**src/rtl/xosera_bus_pkg.sv**
```systemverilog
// Shared types and default timing for the Xosera register-bus master.
package xosera_bus_pkg;

  typedef enum logic [1:0] {
    IDLE   = 2'd0,
    SETUP  = 2'd1,
    STROBE = 2'd2,
    HOLD   = 2'd3
  } bus_state_e;

  localparam int DEF_SETUP_CYCLES  = 1;
  localparam int DEF_STROBE_CYCLES = 4;
  localparam int DEF_HOLD_CYCLES   = 2;

  localparam logic BYTESEL_HI = 1'b0;
  localparam logic BYTESEL_LO = 1'b1;

  function automatic int max3(input int a, input int b, input int c);
    int m;
    m = (a > b) ? a : b;
    return (m > c) ? m : c;
  endfunction

endpackage

```
**src/rtl/xosera_bus_master.sv**
```systemverilog
// Xosera 8-bit register-bus master: serialises 16-bit commands into timed byte cycles.
// Define XOSERA_BUS_READ_EN to enable bus reads; otherwise reads complete at once with zero data.
module xosera_bus_master
  import xosera_bus_pkg::*;
#(
  parameter int SETUP_CYCLES  = DEF_SETUP_CYCLES,
  parameter int STROBE_CYCLES = DEF_STROBE_CYCLES,
  parameter int HOLD_CYCLES   = DEF_HOLD_CYCLES
) (
  input  logic        clk,
  input  logic        reset,
  input  logic        cmd_valid,
  output logic        cmd_ready,
  input  logic        cmd_rd,
  input  logic        cmd_lo_only,
  input  logic [3:0]  cmd_reg,
  input  logic [15:0] cmd_data,
  output logic        rsp_valid,
  output logic [15:0] rsp_data,
  output logic        busy,
  output logic        xosera_cs_n,
  output logic        xosera_rd_nwr,
  output logic [3:0]  xosera_reg_num,
  output logic        xosera_bytesel,
  output logic [7:0]  xosera_data_out,
  input  logic [7:0]  xosera_data_in
);

  localparam int MAX_CYCLES = max3(SETUP_CYCLES, STROBE_CYCLES, HOLD_CYCLES);
  localparam int CNT_W      = (MAX_CYCLES > 1) ? $clog2(MAX_CYCLES) : 1;
  localparam logic [CNT_W-1:0] CNT_ZERO  = CNT_W'(0);
  localparam logic [CNT_W-1:0] CNT_ONE   = CNT_W'(1);
  localparam logic [CNT_W-1:0] SETUP_LD  = CNT_W'(SETUP_CYCLES - 1);
  localparam logic [CNT_W-1:0] STROBE_LD = CNT_W'(STROBE_CYCLES - 1);
  localparam logic [CNT_W-1:0] HOLD_LD   = CNT_W'(HOLD_CYCLES - 1);

  if (SETUP_CYCLES < 1) begin : g_bad_setup
    $error("xosera_bus_master: SETUP_CYCLES must be >= 1");
  end
  if (STROBE_CYCLES < 2) begin : g_bad_strobe
    $error("xosera_bus_master: STROBE_CYCLES must be >= 2");
  end
  if (HOLD_CYCLES < 1) begin : g_bad_hold
    $error("xosera_bus_master: HOLD_CYCLES must be >= 1");
  end

  bus_state_e       state_q, state_d;
  logic [CNT_W-1:0] cnt_q, cnt_d;
  logic             cmd_ready_q, cmd_ready_d;
  logic             busy_q, busy_d;
  logic             rsp_valid_q, rsp_valid_d;
  logic [15:0]      rsp_data_q, rsp_data_d;
  logic             cs_n_q, cs_n_d;
  logic [3:0]       reg_num_q, reg_num_d;
  logic             bytesel_q, bytesel_d;
  logic [7:0]       data_out_q, data_out_d;
  logic [7:0]       data_lo_q, data_lo_d;
  logic             accept_s;
  logic             start_s;

  assign accept_s = cmd_valid && cmd_ready_q;

`ifdef XOSERA_BUS_READ_EN
  logic        rd_q, rd_d;
  logic        rd_nwr_q, rd_nwr_d;
  logic [15:0] rd_buf_q, rd_buf_d;

  assign start_s       = accept_s;
  assign xosera_rd_nwr = rd_nwr_q;
`else
  logic null_rd_s;
  logic unused_data_in_s;

  // Reads never reach the bus in this build; they are answered locally.
  assign start_s          = accept_s && !cmd_rd;
  assign null_rd_s        = accept_s && cmd_rd;
  assign unused_data_in_s = ^xosera_data_in;
  assign xosera_rd_nwr    = 1'b0;
`endif

  always_comb begin
    state_d     = state_q;
    cnt_d       = cnt_q;
    reg_num_d   = reg_num_q;
    bytesel_d   = bytesel_q;
    data_out_d  = data_out_q;
    data_lo_d   = data_lo_q;
    rsp_valid_d = 1'b0;
    rsp_data_d  = rsp_data_q;
`ifdef XOSERA_BUS_READ_EN
    rd_d        = rd_q;
    rd_nwr_d    = rd_nwr_q;
    rd_buf_d    = rd_buf_q;
`endif
    case (state_q)
      IDLE: begin
        if (start_s) begin
          state_d    = SETUP;
          cnt_d      = SETUP_LD;
          reg_num_d  = cmd_reg;
          data_lo_d  = cmd_data[7:0];
          bytesel_d  = cmd_lo_only ? BYTESEL_LO : BYTESEL_HI;
          data_out_d = cmd_lo_only ? cmd_data[7:0] : cmd_data[15:8];
`ifdef XOSERA_BUS_READ_EN
          rd_d       = cmd_rd;
          rd_nwr_d   = cmd_rd;
          rd_buf_d   = 16'h0000;
`endif
        end else begin
          state_d = IDLE;
        end
      end
      SETUP: begin
        if (cnt_q == CNT_ZERO) begin
          state_d = STROBE;
          cnt_d   = STROBE_LD;
        end else begin
          cnt_d = cnt_q - CNT_ONE;
        end
      end
      STROBE: begin
        if (cnt_q == CNT_ZERO) begin
          state_d = HOLD;
          cnt_d   = HOLD_LD;
`ifdef XOSERA_BUS_READ_EN
          // Data is captured on the last strobe cycle, into the byte being transferred.
          if (rd_q && (bytesel_q == BYTESEL_HI)) begin
            rd_buf_d[15:8] = xosera_data_in;
          end else if (rd_q) begin
            rd_buf_d[7:0] = xosera_data_in;
          end else begin
            rd_buf_d = rd_buf_q;
          end
`endif
        end else begin
          cnt_d = cnt_q - CNT_ONE;
        end
      end
      HOLD: begin
        if (cnt_q != CNT_ZERO) begin
          cnt_d = cnt_q - CNT_ONE;
        end else if (bytesel_q == BYTESEL_HI) begin
          state_d    = SETUP;
          cnt_d      = SETUP_LD;
          bytesel_d  = BYTESEL_LO;
          data_out_d = data_lo_q;
        end else begin
          state_d = IDLE;
`ifdef XOSERA_BUS_READ_EN
          rd_nwr_d = 1'b1;
          if (rd_q) begin
            rsp_valid_d = 1'b1;
            rsp_data_d  = rd_buf_q;
          end else begin
            rsp_valid_d = 1'b0;
          end
`endif
        end
      end
      default: begin
        state_d = IDLE;
      end
    endcase
`ifndef XOSERA_BUS_READ_EN
    if (null_rd_s) begin
      rsp_valid_d = 1'b1;
      rsp_data_d  = 16'h0000;
    end else begin
      rsp_valid_d = 1'b0;
    end
`endif
    cs_n_d      = (state_d != STROBE);
    cmd_ready_d = (state_d == IDLE);
    busy_d      = (state_d != IDLE);
  end

  always_ff @(posedge clk) begin
    if (reset) begin
      state_q     <= IDLE;
      cnt_q       <= CNT_ZERO;
      cmd_ready_q <= 1'b1;
      busy_q      <= 1'b0;
      rsp_valid_q <= 1'b0;
      rsp_data_q  <= 16'h0000;
      cs_n_q      <= 1'b1;
      reg_num_q   <= 4'h0;
      bytesel_q   <= BYTESEL_HI;
      data_out_q  <= 8'h00;
      data_lo_q   <= 8'h00;
`ifdef XOSERA_BUS_READ_EN
      rd_q        <= 1'b0;
      rd_nwr_q    <= 1'b1;
      rd_buf_q    <= 16'h0000;
`endif
    end else begin
      state_q     <= state_d;
      cnt_q       <= cnt_d;
      cmd_ready_q <= cmd_ready_d;
      busy_q      <= busy_d;
      rsp_valid_q <= rsp_valid_d;
      rsp_data_q  <= rsp_data_d;
      cs_n_q      <= cs_n_d;
      reg_num_q   <= reg_num_d;
      bytesel_q   <= bytesel_d;
      data_out_q  <= data_out_d;
      data_lo_q   <= data_lo_d;
`ifdef XOSERA_BUS_READ_EN
      rd_q        <= rd_d;
      rd_nwr_q    <= rd_nwr_d;
      rd_buf_q    <= rd_buf_d;
`endif
    end
  end

  assign cmd_ready       = cmd_ready_q;
  assign busy            = busy_q;
  assign rsp_valid       = rsp_valid_q;
  assign rsp_data        = rsp_data_q;
  assign xosera_cs_n     = cs_n_q;
  assign xosera_reg_num  = reg_num_q;
  assign xosera_bytesel  = bytesel_q;
  assign xosera_data_out = data_out_q;

endmodule

```
**config.mk**
```make
export PLATFORM = asap7
export DESIGN_NAME = xosera_bus_master
export DESIGN_NICKNAME = d
export VERILOG_FILES = /design/src/rtl/xosera_bus_pkg.sv /design/src/rtl/xosera_bus_master.sv
export SDC_FILE = /design/constraint.sdc
export NUM_CORES = 1
export LEC_CHECK = 0
export ABC_CLOCK_PERIOD_IN_PS = 370
export BUFFER_PORTS_ARGS = -buffer_cell BUFx2_ASAP7_75t_R
export CORE_MARGIN = 1
export CORE_UTILIZATION = 54
export CORNER = BC
export DETAILED_ROUTE_END_ITERATION = 10
export PLACE_DENSITY = 0.86
export SLEW_MARGIN = 15
export SYNTH_ARGS = -nofsm -noshare
export SYNTH_HDL_FRONTEND = slang
export SYNTH_SLANG_ARGS = --single-unit
```
**constraint.sdc**
```tcl
# times in ps, capacitances in fF
create_clock -name clk -period 370 [get_ports clk]
set_clock_uncertainty 15 [all_clocks]
set_input_delay 55.5 -clock clk [delete_from_list [all_inputs] [get_ports clk]]
set_output_delay 55.5 -clock clk [all_outputs]
set_load 1 [all_outputs]
```
==> reports/summary.json <==
{
  "hp-class": {"value": "input port to register"},
  "run_status": {"value": "finished, final reports clean"},
  "cp.required": {"value": 379, "unit": "ps"},
  "worst-setup-path-type": {"value": "register to register"},
  "critPathLaunchType": {"value": "register"},
  "ctsLongestPathBuffers": {"value": 2},
  "chain_of_cells_forming_the_critical_path": {"value": "OR2x6 > NOR2x1 > OA22x2 > OR2x2 > AOI21x1"},
  "share_of_the_synthesized_area_in_the_top_cell_type": {"value": 0.3730},
  "max_clock_freq": {"value": 4.752, "unit": "GHz"},
  "final_common_cell": {"value": "BUFx2"},
  "initial_utilization": {"value": 0.5681},
  "synth.cell_area": {"value": 22.67, "unit": "µm²"},
  "netlist_instances": {"value": 193},
  "yosysWarnings": {"value": 1},
  "synth_area_leaders": {"value": "DFFHQNx1 37%, AO21x1 8.1%, BUFx2 7.4%, NAND2x1 7.3%, OA211x2 7.2%"},
  "grt_setup_unrepaired": {"value": "no"},
  "drt-wirelength-per-cell": {"value": 1.355, "unit": "µm"},
  "postPlaceCellArea": {"value": 25.33, "unit": "µm²"},
  "globalRouteTotalUtil": {"value": 0.07034},
  "post_route_utilization": {"value": 0.6485},
  "dieHeight": {"value": 8.479, "unit": "µm"},
  "timing.critical_path.arrival": {"value": 220, "unit": "ps"},
  "core_region_area": {"value": 39.91, "unit": "µm²"},
  "slew_limit_fails": {"value": 0},
  "timing.setup.tns": {"value": 0, "unit": "ps"},
  "clk_root_buffer_cell": {"value": "BUFx2"},
  "clock-sinks": {"value": 29},
  "cap_violations": {"value": 0},
  "postSynthRegisterBits": {"value": 29},
  "finalNetCount": {"value": 263},
  "remaining_design_rule_violation_count": {"value": 0},
  "worstPathMaxFanout": {"value": 20},
  "post_route_cells_drive_above_1_share": {"value": 0.3913},
  "grt_most_used_layer": {"value": "M3"},
  "die-width": {"value": 8.479, "unit": "µm"},
  "floorplan.rows": {"value": 23},
  "mean_area_per_synthesized_cell": {"value": 0.1175, "unit": "µm²"},
  "tightest_slew": {"value": 71.20, "unit": "ps"},
  "routed_via_density": {"value": 5.420},
  "power_density": {"value": 11810, "unit": "nW/µm²"},
  "yosys.area.top_type": {"value": "DFFHQNx1"},
  "cts_setup_buffers": {"value": 0},
  "setup_viol": {"value": 0},
  "routed_wl": {"value": 374, "unit": "µm"},
  "grt_first_pass_wirelength": {"value": 613, "unit": "µm"},
  "post-dp-hpwl": {"value": 284.8, "unit": "µm"},
  "layout_common_cells": {"value": "47 x BUFx2, 29 x DFFHQNx1, 25 x INVx1"},
  "worst_slew_margin_rel": {"value": 0.7775},
  "cpMaxStageDelayCell": {"value": "DFFHQNx1"},
  "port-buffer-count": {"value": 41},
  "period_needed": {"value": 210.4, "unit": "ps"},
  "grtUsagem3": {"value": 0.1275},
  "delay_of_the_slowest_cell_on_the_worst_path": {"value": 59, "unit": "ps"},
  "clk_pin_slew": {"value": 19, "unit": "ps"},
  "finalHoldViolations": {"value": 0},
  "cts_repair_resize_count": {"value": 0},
  "syn2layout_area_growth": {"value": 14.15, "unit": "%"},
  "cts-buffers-inserted": {"value": 5},
  "vdd_drop_max": {"value": 0.002919, "unit": "V"},
  "drtIter0Drc": {"value": 30},
  "timing.critical_path.to_type": {"value": "register"},
  "cts_htree_levels": {"value": 2},
  "gp_congestion": {"value": 0.4840},
  "globalRoute.totalOverflow": {"value": 0},
  "grt_use_m2": {"value": 0.1273},
  "drt.antenna.violating_nets": {"value": 0},
  "ys_seq_area_frac": {"value": 0.3730},
  "insertion_delay": {"value": 35, "unit": "ps"},
  "cts_tree": {"value": "built"},
  "hold_buffers": {"value": 0},
  "grt_max_degree": {"value": 22},
  "finalInstanceArea": {"value": 25.88, "unit": "µm²"},
  "use_m4": {"value": 0.04765},
  "design.die.area": {"value": 71.89, "unit": "µm²"},
  "min_period_over_period": {"value": 0.5687},
  "grt_pass1_vias": {"value": 1526},
  "num_vias": {"value": 1496},
  "yosysUniqueCellTypes": {"value": 22},
  "detail_route.first_pass.iterations": {"value": 4},
  "antenna_cells_inserted": {"value": 0},
  "p_leak": {"value": 15.31, "unit": "nW"},
  "floorplan.io_pins": {"value": 67}
}
[area by class of cell]
cell class | count | area, µm²
Fill cell | 263 | 14.03
Sequential cell | 29 | 8.456
Multi-Input combinational cell | 110 | 10.64
Tap cell | 46 | 1.341
Tie cell | 17 | 0.7436
Timing Repair Buffer | 41 | 2.989
Clock buffer | 7 | 0.5540
Inverter | 26 | 1.152
[final timing paths]
check	cells past startpoint	start	slack [ps]	end
worst max register to register	5	state_q[1]	160	xosera_data_out[2]
worst max-delay path	5	state_q[1]	160	xosera_data_out[2]
worst min register to register	2	cmd_ready	28	rsp_valid
worst min-delay path	2	cmd_valid	15	rsp_valid
[metal layers]
metal / vias up / wire length (µm)
M3: 92 / 158
M7: - / 0
M1: 656 / -
M6: 0 / 0
M2: 712 / 128
M5: 0 / 33
M4: 36 / 53
[critical path, delay by kind of cell, from the launching register on]
kind / cells / cell delay (ps)
compound gates: 2 / 47
simple gates: 3 / 73
flops: 1 / 59
[per-stage QoR]
step	cells	power (mW)	setup slack, ps	hold slack, ps
3_3_place_gp	269	0.2429	154.5	29.44
5_1_grt	276	0.3167	149.8	12.59
4_1_cts	276	0.3075	159.5	14.35
6_report	276	0.3057	159.6	15.28
3_5_place_dp	269	0.2436	154.5	29.81
2_1_floorplan	209	0.2348	179.9	29.69
[cell usage after synthesis, drive strengths merged]
master,number
AND5,1
BUF,27
AOI21,9
NAND2,19
OA22,1
AND4,1
OA211,14
NOR2,11
OR2,14
NAND3,1
AO221,1
OA21,2
DFFHQN,29
AND2,10
AO21,21
OR3,5
TIELO,1
INV,26
[logic make-up (layout without fill, tap and decap cells)]
logic type,count (synthesis),after routing,share of synthesized area
other cells,1,17,0.001929
compound gates,48,48,0.2212
simple gates,62,62,0.2482
flops,29,29,0.3730
buf+inv,53,74,0.1556
[sequential cells by signal, summed over array words and instances (netlist names)]
| signal | flops |
|---|---|
| xosera_reg_num | 4 |
| xosera_bytesel | 1 |
| rsp_valid | 1 |
| data_lo_q | 8 |
| xosera_cs_n | 1 |
| cmd_ready | 1 |
| busy | 1 |
| cnt_q | 2 |
| state_q | 2 |
| xosera_data_out | 8 |
[where the power goes]
part / total, mW / switching, mW / internal [mW]
sequential: 0.153 / 0.0122 / 0.140
clock: 0.0668 / 0.0387 / 0.0281
combinational: 0.0863 / 0.0408 / 0.0455
total: 0.306 / 0.0917 / 0.214
Power figures use the tool's default switching activity.
